`src/rtl/hp_pkg.sv`:
```
// Shared HP definitions: state enum, HP width, display ceiling and saturating helpers.
package hp_pkg;

  localparam int HP_W = 4;
  localparam logic [HP_W-1:0] HP_DISPLAY_MAX = 4'd10;

  typedef enum logic [1:0] {
    ST_ALIVE = 2'd0,
    ST_INV   = 2'd1,
    ST_DEAD  = 2'd2
  } hp_state_e;

  // Damage amount 0 counts as 1; the borrow bit of the 5-bit difference flags underflow.
  function automatic logic [HP_W-1:0] sat_sub(input logic [HP_W-1:0] hp,
                                               input logic [1:0] amt);
    logic [HP_W:0] amt_ext;
    logic [HP_W:0] diff;
    amt_ext = (amt == 2'd0) ? {{HP_W{1'b0}}, 1'b1} : {{(HP_W-1){1'b0}}, amt};
    diff    = {1'b0, hp} - amt_ext;
    return diff[HP_W] ? '0 : diff[HP_W-1:0];
  endfunction

  function automatic logic [HP_W-1:0] sat_inc(input logic [HP_W-1:0] hp,
                                               input logic [HP_W-1:0] max_hp);
    logic [HP_W:0] sum;
    sum = {1'b0, hp} + {{HP_W{1'b0}}, 1'b1};
    return (sum > {1'b0, max_hp}) ? max_hp : sum[HP_W-1:0];
  endfunction

endpackage

```
`src/rtl/edge_det.sv`:
```
// One-bit rising-edge detector: registers the input once and flags in=1 while prev=0.
module edge_det (
  input  logic clk,
  input  logic srst,
  input  logic din,
  output logic rise
);

  logic prev_reg;

  always_ff @(posedge clk) begin
    if (srst) begin
      prev_reg <= 1'b0;
    end else begin
      prev_reg <= din;
    end
  end

  assign rise = din & ~prev_reg;

endmodule

```
`src/rtl/hp_counter.sv`:
```
// Hit-point keeper: saturating HP with post-hit invulnerability, timed regen and a dead state.
module hp_counter
  import hp_pkg::*;
#(
  parameter logic [HP_W-1:0] HP_MAX     = HP_DISPLAY_MAX,
  parameter logic [HP_W-1:0] HP_INIT    = 4'd5,
  parameter logic [23:0]     INVULN_CYC = 24'd12_000_000,
  parameter logic [27:0]     REGEN_CYC  = 28'd60_000_000
) (
  input  logic            CLK,
  input  logic            RST,
  input  logic            DAMAGE,
  input  logic [1:0]      DMG_AMT,
  input  logic            HEAL,
  input  logic            REVIVE,
  output logic [HP_W-1:0] OUT_HP,
  output logic            DEAD,
  output logic            INVULN,
  output logic            HIT
);

  logic [2:0] ev_in;
  logic [2:0] ev_rise;
  logic       dmg_rise;
  logic       heal_rise;
  logic       revive_rise;

  assign ev_in = {REVIVE, HEAL, DAMAGE};

  genvar gi;
  generate
    for (gi = 0; gi < 3; gi++) begin : g_edge
      edge_det u_edge (
        .clk  (CLK),
        .srst (RST),
        .din  (ev_in[gi]),
        .rise (ev_rise[gi])
      );
    end
  endgenerate

  assign dmg_rise    = ev_rise[0];
  assign heal_rise   = ev_rise[1];
  assign revive_rise = ev_rise[2];

  hp_state_e       state_reg;
  logic [HP_W-1:0] hp_reg;
  logic [23:0]     inv_timer_reg;
  logic [27:0]     regen_cnt_reg;
  logic            hit_reg;
  logic            dead_reg;
  logic            invuln_reg;

  logic [HP_W-1:0] hp_after_dmg;
  logic [HP_W-1:0] hp_plus_one;
  logic            regen_due;
  logic            hp_full;

  assign hp_after_dmg = sat_sub(hp_reg, DMG_AMT);
  assign hp_plus_one  = sat_inc(hp_reg, HP_MAX);
  assign regen_due    = (regen_cnt_reg == REGEN_CYC - 28'd1);
  assign hp_full      = (hp_reg >= HP_MAX);

  always_ff @(posedge CLK) begin
    if (RST) begin
      state_reg     <= ST_ALIVE;
      hp_reg        <= HP_INIT;
      inv_timer_reg <= '0;
      regen_cnt_reg <= '0;
      hit_reg       <= 1'b0;
      dead_reg      <= 1'b0;
      invuln_reg    <= 1'b0;
    end else begin
      hit_reg <= 1'b0;
      case (state_reg)
        ST_ALIVE: begin
          // Damage outranks heal and regen; a heal in the same cycle is dropped.
          if (dmg_rise) begin
            hp_reg        <= hp_after_dmg;
            hit_reg       <= 1'b1;
            regen_cnt_reg <= '0;
            if (hp_after_dmg == '0) begin
              state_reg <= ST_DEAD;
              dead_reg  <= 1'b1;
            end else begin
              state_reg     <= ST_INV;
              invuln_reg    <= 1'b1;
              inv_timer_reg <= INVULN_CYC - 24'd1;
            end
          end else if (heal_rise) begin
            hp_reg        <= hp_plus_one;
            regen_cnt_reg <= '0;
          end else if (hp_full) begin
            regen_cnt_reg <= '0;
          end else if (regen_due) begin
            hp_reg        <= hp_plus_one;
            regen_cnt_reg <= '0;
          end else begin
            regen_cnt_reg <= regen_cnt_reg + 28'd1;
          end
        end

        ST_INV: begin
          // Damage edges are swallowed here; heals still land.
          if (heal_rise) begin
            hp_reg        <= hp_plus_one;
            regen_cnt_reg <= '0;
          end
          if (inv_timer_reg == '0) begin
            state_reg     <= ST_ALIVE;
            invuln_reg    <= 1'b0;
            regen_cnt_reg <= '0;
          end else begin
            inv_timer_reg <= inv_timer_reg - 24'd1;
          end
        end

        ST_DEAD: begin
          if (revive_rise) begin
            state_reg     <= ST_ALIVE;
            dead_reg      <= 1'b0;
            hp_reg        <= HP_INIT;
            regen_cnt_reg <= '0;
          end else begin
            hp_reg <= '0;
          end
        end

        default: begin
          state_reg     <= ST_ALIVE;
          hp_reg        <= HP_INIT;
          inv_timer_reg <= '0;
          regen_cnt_reg <= '0;
          dead_reg      <= 1'b0;
          invuln_reg    <= 1'b0;
        end
      endcase
    end
  end

  assign OUT_HP = hp_reg;
  assign DEAD   = dead_reg;
  assign INVULN = invuln_reg;
  assign HIT    = hit_reg;

endmodule
```
`config.mk`:
```
export PLATFORM = asap7
export DESIGN_NAME = hp_counter
export DESIGN_NICKNAME = d
export VERILOG_FILES = /design/src/rtl/hp_pkg.sv /design/src/rtl/edge_det.sv /design/src/rtl/hp_counter.sv
export SDC_FILE = /design/constraint.sdc
export NUM_CORES = 1
export LEC_CHECK = 0
export ABC_AREA = 0
export BUFFER_PORTS_ARGS = -buffer_cell BUFx2_ASAP7_75t_R
export CAP_MARGIN = 40
export CORE_UTILIZATION = 55
export CORNER = BC
export CTS_BUF_LIST = BUFx2_ASAP7_75t_R
export CTS_CLUSTER_SIZE = 14
export DETAILED_ROUTE_END_ITERATION = 8
export PLACE_DENSITY_LB_ADDON = 0.05
export SYNTH_ARGS = -nofsm -noshare
export SYNTH_HDL_FRONTEND = slang
export SYNTH_SLANG_ARGS = --single-unit
```
`constraint.sdc`:
```
# times in ps, capacitances in fF
create_clock -name CLK -period 730 [get_ports CLK]
set_input_delay 36.5 -clock CLK [delete_from_list [all_inputs] [get_ports CLK]]
set_output_delay 36.5 -clock CLK [all_outputs]
set_load 10 [all_outputs]
```
; ---- Word level (Yosys, flattened, before mapping)
; Index checks and enable logic that the tools add are counted.
[totals]
reg_bits = 64
output_inout_bits = 7
word_cells = 85
[op_classes]
magnitude_cmp = 2
bitwise_logic = 9
n_reduce_logical = 11
n_mux = 36
addsub = 4
n_eq_ne = 13
[ops]
columns = op, count
row1 = 28-bit 2-to-1 mux, 7
row2 = 28-bit case mux with 3 select lines, 1
row3 = 24-bit 2-to-1 mux, 3
row4 = 24-bit case mux with 3 select lines, 1
row5 = "28-bit by 1-bit adder with 28-bit output, second input constant", 1
row6 = "28-bit by 26-bit equality test with 1-bit output, second input constant", 1
row7 = 4-bit 2-to-1 mux, 7
row8 = 24-bit zero test, 1
row9 = "24-bit by 1-bit subtractor with 24-bit output, second input constant", 1
row10 = 4-bit case mux with 3 select lines, 1
row11 = 4-bit AND reduction, 3
row12 = 2-bit 2-to-1 mux, 5
row13 = "2-bit inequality test, second input constant", 5
row14 = "4-bit by 3-bit inequality test with 1-bit output, second input constant", 2
row15 = 1-bit 2-to-1 mux, 7
row16 = 1-bit NOT, 6
row17 = 1-bit case mux with 3 select lines, 2
row18 = 2-bit case mux with 3 select lines, 1
row19 = 3-bit AND reduction, 2
row20 = "4-bit by 1-bit adder with 5-bit output, second input constant", 1
row21 = "5-bit by 4-bit > comparator with 1-bit output, second input constant", 1
row22 = 4-bit by 2-bit subtractor with 5-bit output, 1
row23 = "4-bit greater-or-equal comparator, second input constant", 1
row24 = 2-bit zero test, 2
row25 = other kinds (9), 12

; ---- Depth between registers and ports, before layout
; Gate-level depths: netlist of the first run.
[depth]
depth_word = 8
ltp_mapped = 9

; ---- Modules after synthesis
; A second synthesis of the first run with hierarchy kept.
[unflattened]
hier_cells = 460
area_unflattened_um2 = 57.183
[by_module_without_submodules]
columns = mod, area_each_um2, cells_each, seq_area_each_um2, n_inst
row1 = hp_counter, 55.258, 448, 17.788, 1
row2 = edge_det, 0.642, 4, 0.292, 3

; ---- Worst setup path before layout of the first run
; OpenSTA, ideal clock, no wires.
[synth_path]
path_type = flip-flop to flip-flop
from = register hp_reg[1], in the netlist OUT_HP[1]
to = register inv_timer_reg[11]
t_required_ps = 714.6
setup_time_ps = 15.4
path_slack_ps = 421.0
path_stages_with_launch = 9
n_path_buf = 1
period_less_slack_ps = 309.0
t_arrival_ps = 293.6
cell_sequence = DFFHQNx1 INVx1 FAx1 MAJx2 NAND3x1 OA21x2 BUFx2 AO21x1 AND4x1
[synth_via]
elab_chain_len = 5
[synth_lines]
columns = element, line_no
row1 = start: declaration, hp_counter.sv:47  ; logic [HP_W-1:0] hp_reg;
row2 = start signal: assignment, hp_counter.sv:79  ; hp_reg <= hp_after_dmg;
row3 = start signal: assignment, hp_counter.sv:91  ; hp_reg <= hp_plus_one;
row4 = start signal: assignment, hp_counter.sv:96  ; hp_reg <= hp_plus_one;
row5 = 4-bit by 2-bit subtractor with 5-bit output, hp_pkg.sv:19  ; diff = {1'b0, hp} - amt_ext;
row6 = 4-bit 2-to-1 mux, hp_pkg.sv:20  ; return diff[HP_W] ? '0 : diff[HP_W-1:0];
row7 = 4-bit zero test, hp_counter.sv:82  ; if (hp_after_dmg == '0) begin
row8 = 2-bit inequality test (no source line), --
row9 = 4-bit AND reduction (no source line), --
row10 = end signal: assignment, hp_counter.sv:88  ; inv_timer_reg <= INVULN_CYC - 24'd1;
row11 = end signal: assignment, hp_counter.sv:114  ; inv_timer_reg <= inv_timer_reg - 24'd1;
row12 = end: declaration, hp_counter.sv:48  ; logic [23:0] inv_timer_reg;
; Every way passes these cells.
; A chain may end at the register's enable or synchronous reset.

; ---- Final worst setup path of the first run
[layout_path]
from = register state_reg[0]
to = register regen_cnt_reg[18]
[layout_via]
elab_chain_len = 3
[layout_lines]
columns = element, line_no
row1 = start: declaration, hp_counter.sv:46  ; hp_state_e state_reg;
row2 = start signal: assignment, hp_counter.sv:66  ; state_reg <= ST_ALIVE;
row3 = start signal: assignment, hp_counter.sv:83  ; state_reg <= ST_DEAD;
row4 = start signal: assignment, hp_counter.sv:86  ; state_reg <= ST_INV;
row5 = 2-bit by 1-bit equality test with 1-bit output / 2-bit equality test (equally long branches), hp_counter.sv:75  ; case (state_reg)
row6 = 3-bit by 2-bit inequality test with 1-bit output (no source line) / 2-bit by 1-bit inequality test with 1-bit output (equally long branches), --
row7 = 2-bit AND reduction (no source line), --
row8 = end signal: assignment, hp_counter.sv:99  ; regen_cnt_reg <= regen_cnt_reg + 28'd1;
row9 = end: declaration, hp_counter.sv:49  ; logic [27:0] regen_cnt_reg;
; Several ways; a longest one is shown, not always the timed one.

==> run_results.csv, run 1 <==
group,metric,value,unit
finish,multi_input_area,32.7,sq um
outcome,outcome,"finished clean",
drt,viasPerCell,7.61,
clocking,htreeDepth,3,
timing,tightest_slew,153,ps
power,p_clk_share,14.3,%
timing,finalClockSkew,3.52,ps
finish,fin_nets,463,
synthesis,async_flop_share,0,%
power,irDropWorstVdd,3.42,mV
synthesis,synth.distinct_cells,36,
timing,fin_crit,373,ps
synthesis,synthFlopType,"DFFHQNx1",
power,p_comb_share,44.1,%
timing,fmax,2.68,GHz
drt,ant_nets,0,
grt,grt_overflow,0,
place,place_congestion,0.528,
setup_path,max_stage_delay,99,ps
floorplan,dieHeight,12.1,microns
floorplan,design.die.area,147,sq um
finish,n_antenna_cell,0,
power,sw_frac_of_total,40.3,%
grt,grt_pass1_vias,3768,
drt,postRouteWirelength,1.03,mm
timing,rsz0062_at_grt,"false",
setup_path,cp-end-kind,"flop",
clocking,clk_pin_slew_worst_paths,23,ps
synthesis,synth_area,56.2,sq um
place,hpwl,708,microns
synthesis,syn_nets,462,
synthesis,yosysTopAreaCell,"DFFHQNx1",
clocking,ctsLongestPathBuffers,2,
finish,post-route-util,58.3,%
synthesis,syn_area_per_cell,0.124,sq um
grt,grt_max_degree,30,
power,power_leakage,35.2,nW
synthesis,postSynthCellCount,454,
synthesis,synth.most_common_cell,"DFFHQNx1",
floorplan,io_pins,14,
drt,m2Wirelength,417,microns
timing,slew_violations,0,
clocking,cts_tree,"done",
drt,drc,0,
synthesis,synth_area_leaders,"DFFHQNx1, AO21x1, OR3x1, OAI21x1, AND3x1",
floorplan,core_area,100,sq um
clocking,clock_sinks,64,
drt,routedWlPerCell,1.94,microns
flow_run,max-cap-violations,0,
drt,drt_iter0_markers,117,
power,p_switching,190,uW
synthesis,seq_area_frac_synth,33.2,%
grt,grt_usage,8.95,%
floorplan,initial_core_util,56.0,%
synthesis,synth.top_cell.area_share,33.2,%
synthesis,synth-seq-cells,64,
power,internal_power,281,uW
power,power_frac_seq,41.5,%
grt,grt_pass1_wl,1.73,mm
finish,register_area,18.7,sq um
drt,wl_m3,535,microns
setup_path,path_cells,"INVx2, NAND2x1, AOI21x1, AO21x1, BUFx6f, BUFx10, OR3x1, AOI211x1",
setup_path,path_class,"flop to flop",
timing,final_hold_viol_count,0,
finish,drive_above_1_share,21.2,%
power,powerDensity,8070,mW/mm^2
drt,top_layer,"M5",
clocking,cts-root-buf,"BUFx2",
drt,drtPass1Iterations,4,
drt,wl_m4,55,microns
setup_path,critPathSlowestCell,"DFFHQNx1",
clocking,cts_resized,0,
clocking,cts_inserted_buffers,9,
place,numPortBuffers,13,
finish,nFillCells,546,
drt,num_vias,4050,
finish,largest_register_ffs,28,
timing,slew_headroom,52.3,%
setup_path,start_kind,"flop",
finish,area_growth,4.02,%
setup_path,path_delay_family,"flip-flops",
setup_path,crit_buf_inv,3,
timing,fin_crit_sh,51.1,%
clocking,clk_latency,46,ps
setup_path,arrival,407,ps
setup_path,path_max_fanout,25,
floorplan,row_count,37,
timing,setup_tns,0,ps
floorplan,die_w,12.1,microns
synthesis,yosysWarnings,1,
timing,setup_viol,0,
setup_path,critPathRequiredTime,765,ps
synthesis,synth_common_cells,"DFFHQNx1, INVx1, AO21x1, OR3x1, AND3x1",
min_path,hp-class,"input pin to flop",
place,dpl.cell_count,516,
finish,finalNonFillerCells,532,
[cells by family after synthesis]
group / count (synthesis) / synth area share (%)
xor+xnor: 6 / 1.71
flops: 64 / 33.2
compound gates: 126 / 25.0
simple gates: 177 / 30.9
buf+inv: 79 / 8.61
fa+ha+maj: 2 / 0.597
[layout make-up]
type                    instances  area share [%]
repair buffers                 18            2.92
clock buffers                  12            1.50
clock inverters                 2           0.200
flip-flops and latches         64            31.9
inverters                      51            3.84
multi-input cells             311            55.9
well taps                      74            3.69
[per-layer routing]
layer,vias to the layer above,global-route usage (%)
M5,0,2.18
M4,27,2.95
M1,1639,-
M7,-,0
M6,0,0
M2,2208,19.8
M3,176,18.6
[through the flow]
stage	instance area, sq um	setup WS, ps	total power [mW]	hold WS, ps
floorplan	56.2	421	0.395	38.7
global placement	56.7	336	0.405	42.7
detailed placement	57.3	360	0.408	43.0
CTS	58.4	363	0.472	0.250
global route	58.5	346	0.489	1.50
finish	58.5	357	0.472	5.57
[power by group through the flow]
stage	clock (mW)	sequential, mW	combinational [mW]
floorplan	0	0.189	0.205
global placement	0	0.201	0.204
detailed placement	0	0.201	0.207
CTS	0.0689	0.196	0.207
global route	0.0736	0.198	0.217
finish	0.0677	0.196	0.208
[placed cells by master (no fill, tap or decap), drive strengths merged]
cell type / instances
AOI21: 19
XOR2: 1
OR3: 37
FA: 1
NOR3: 1
DFFHQN: 64
OR4: 13
BUF: 30
OA21: 11
OR2: 6
AO21: 40
AO221: 3
NAND2: 18
AO22: 2
OAI21: 20
AND2: 22
AND4: 23
AO31: 2
INV: 53
OR5: 7
NAND3: 8
AND3: 26
AOI221: 1
OA211: 13
MAJ: 1
XNOR2: 5
AND5: 4
AOI211: 4
NOR2: 12
AO32: 11
[final timing paths]
path         cells after the start  slack [ps]                                    to                           from
max reg2reg                      8         357        regen_cnt_reg[18]$_SDFFE_PP0P_      state_reg[0]$_SDFFE_PP0P_
min                              2           6  g_edge[1].u_edge.prev_reg$_SDFF_PP0_                           HEAL
min reg2reg                      1          44         regen_cnt_reg[7]$_SDFFE_PP0P_  regen_cnt_reg[7]$_SDFFE_PP0P_
max                              8         357        regen_cnt_reg[18]$_SDFFE_PP0P_      state_reg[0]$_SDFFE_PP0P_
[what timing repair did]
action | 4_1_cts | 5_1_grt
endpoints found under the hold margin | 1 | 1
setup buffers | 0 | 0
hold buffers | 1 | 1
(Power assumes the default switching activity.)
==> inputs of run 2 (changes only) <==
ABC_AREA = 1   (was 0)
clock period = 317 ps   (was 730 ps; I/O delays follow)
==> run_results.csv, run 2 <==
group,metric,value,unit
outcome,outcome,"finished clean",
timing,whs,5.94,ps
drt,num_vias,4363,
power,irDropWorstVdd,10.4,mV
synthesis,synth_area,66.5,sq um
place,preCtsSetupSlack,55.0,ps
min_path,hp-class,"input pin to flop",
floorplan,io_pins,14,
floorplan,dieHeight,13.0,microns
finish,multi_input_area,41.7,sq um
synthesis,synth.most_common_cell,"NAND2x1",
synthesis,yosysWarnings,1,
synthesis,yosysTopAreaCell,"DFFHQNx1",
finish,fin_nets,591,
synthesis,syn_area_per_cell,0.118,sq um
floorplan,row_count,40,
setup_path,critPathSlowestCell,"DFFHQNx1",
floorplan,core_area,118,sq um
clocking,cts_tree,"done",
setup_path,arrival,306,ps
synthesis,synth-seq-cells,64,
timing,slew_violations,0,
drt,drt_iter0_markers,82,
flow_run,max-cap-violations,0,
setup_path,path_delay_family,"compound AO/OA/AOI/OAI gates",
finish,n_antenna_cell,0,
timing,slew_headroom,51.0,%
setup_path,r2r_cells,10,
finish,final_common_cell,"NAND2x1",
clocking,post-cts-setup-buffers,0,
finish,area_growth,5.13,%
finish,nFillCells,680,
grt,grt_max_degree,32,
timing,setup_tns,0,ps
timing,final_hold_viol_count,0,
clocking,cts-root-buf,"BUFx2",
grt,grt_overflow,0,
drt,ant_nets,0,
synthesis,synth.distinct_cells,36,
grt,grt_pass1_wl,1.84,mm
timing,fin_crit,270,ps
timing,setup_viol,0,
setup_path,path_class,"flop to flop",
finish,register_area,18.7,sq um
min_path,whs_path_depth,4,
synthesis,async_flop_share,0,%
setup_path,worst-r2r-setup-slack,47,ps
drt,drtPass1Iterations,4,
finish,post-route-util,59.0,%
setup_path,path_cells,"OAI21x1, FAx1, AND3x1, AO21x1, NAND3x1, AOI21x1, BUFx3, INVx1, AO21x1, AOI21x1",
grt,grt_usage,8.43,%
timing,fin_ws,46.9,ps
clocking,htreeDepth,3,
setup_path,reg2reg_to,"INVULN$_SDFFE_PP0P_",
clocking,clk_pin_slew_worst_paths,22,ps
place,place_congestion,0.546,
clocking,cts-hold-fix-buffers,6,
finish,drive_above_1_share,19.6,%
timing,finalClockSkew,4.05,ps
floorplan,die_w,13.0,microns
grt,grt_pass1_vias,4061,
clocking,cts_inserted_buffers,9,
place,hpwl,789,microns
drt,drc,0,
drt,postRouteWirelength,1.08,mm
floorplan,initial_core_util,56.1,%
synthesis,synth_area_leaders,"DFFHQNx1, NAND2x1, AOI21x1, NOR2x1, OAI21x1",
setup_path,path_max_fanout,21,
setup_path,crit_buf_inv,2,
clocking,cts_resized,0,
setup_path,cp-end-kind,"flop",
synthesis,postSynthCellCount,565,
finish,largest_register_ffs,28,
synthesis,synth.top_cell.area_share,28.1,%
drt,routedWlPerCell,1.63,microns
timing,fin_crit_sh,85.2,%
setup_path,max_stage_delay,56,ps
timing,fmax,3.70,GHz
clocking,clk_latency,47,ps
place,numPortBuffers,13,
synthesis,synthFlopType,"DFFHQNx1",
power,p_total,1.54,mW
drt,viasPerCell,6.55,
floorplan,design.die.area,169,sq um
clocking,ctsLongestPathBuffers,2,
timing,rsz0062_at_grt,"false",
setup_path,start_kind,"flop",
finish,final_cell_mix,"NAND2x1, INVx1, DFFHQNx1, AOI21x1, NOR2x1",
power,power_leakage,42.1,nW
synthesis,synth_common_cells,"NAND2x1, INVx1, DFFHQNx1, AOI21x1, NOR2x1",
clocking,clock_sinks,64,
setup_path,critPathRequiredTime,353,ps
timing,tightest_slew,157,ps
synthesis,seq_area_frac_synth,28.1,%
power,powerDensity,22000,mW/mm^2
synthesis,syn_nets,573,
min_path,holdCritStartpoint,"REVIVE",
setup_path,reg2reg_from,"OUT_HP[0]$_SDFFE_PP1P_",
min_path,holdPathEnd,"g_edge[2].u_edge.prev_reg$_SDFF_PP0_",
==> run 2: stage by stage <==
stage / std cells / cell area [sq um]
2_1_floorplan: 565 / 66.5
3_3_place_gp: 644 / 68.2
3_5_place_dp: 645 / 68.4
4_1_cts: 665 / 69.8
5_1_grt: 666 / 69.9
6_report: 666 / 69.9
==> run 2: final cells by class <==
cell class,count,area share [%]
clock buffers,11,1.15
well taps,80,3.34
multi-input cells,395,59.7
flip-flops and latches,64,26.7
inverters,86,5.59
clock inverters,3,0.250
repair buffers,27,3.30
==> run 2: tightest hold or removal path, cell delays in order <==
cell and delay [ps]:
BUFx2 10, BUFx2 13, BUFx2 12, AND2x2 12
==> run 2: cells by family (layout without fill, tap and decap cells) <==
| group | after synthesis | count (layout) | synth area share, % |
|---|---|---|---|
| buffers and inverters | 106 | 127 | 9.19 |
| adders and majority gates | 1 | 1 | 0.307 |
| xor gates and xnor gates | 19 | 19 | 4.59 |
| AOI/OAI and AO/OA | 138 | 138 | 23.0 |
| DFF | 64 | 64 | 28.1 |
| and+or+nand+nor | 237 | 237 | 34.8 |
==> run 2: per-layer routing <==
layer | vias to the layer above | wire [microns] | GRT usage [%]
M1 | 1833 | - | -
M5 | 0 | 18 | 2.69
M2 | 2364 | 513 | 21.8
M4 | 16 | 61 | 2.30
M6 | 0 | 0 | 0
M7 | - | 0 | 0
M3 | 150 | 489 | 14.8
==> run 2: worst max path at each step <==
| stage | from | end | slack (ps) | depth (start not counted) |
|---|---|---|---|---|
| final | OUT_HP[0]$_SDFFE_PP1P_ | INVULN$_SDFFE_PP0P_ | 47 | 10 |
| after global routing | OUT_HP[1]$_SDFFE_PP0P_ | INVULN$_SDFFE_PP0P_ | 35 | 10 |
| after CTS | OUT_HP[0]$_SDFFE_PP1P_ | INVULN$_SDFFE_PP0P_ | 50 | 10 |
| after detailed placement | OUT_HP[0]$_SDFFE_PP1P_ | INVULN$_SDFFE_PP0P_ | 55 | 10 |
| after global placement | OUT_HP[1]$_SDFFE_PP0P_ | inv_timer_reg[4]$_SDFFE_PP0P_ | 60 | 10 |
| after floorplan | OUT_HP[1]$_SDFFE_PP0P_ | inv_timer_reg[1]$_SDFFE_PP0P_ | 35 | 10 |
==> run 2: power breakdown <==
part | total [mW] | internal (mW) | leakage, nW | switching (mW)
logic | 0.908 | 0.329 | 31.1 | 0.579
registers | 0.476 | 0.408 | 10.4 | 0.0680
clock network | 0.156 | 0.0486 | 0.576 | 0.107
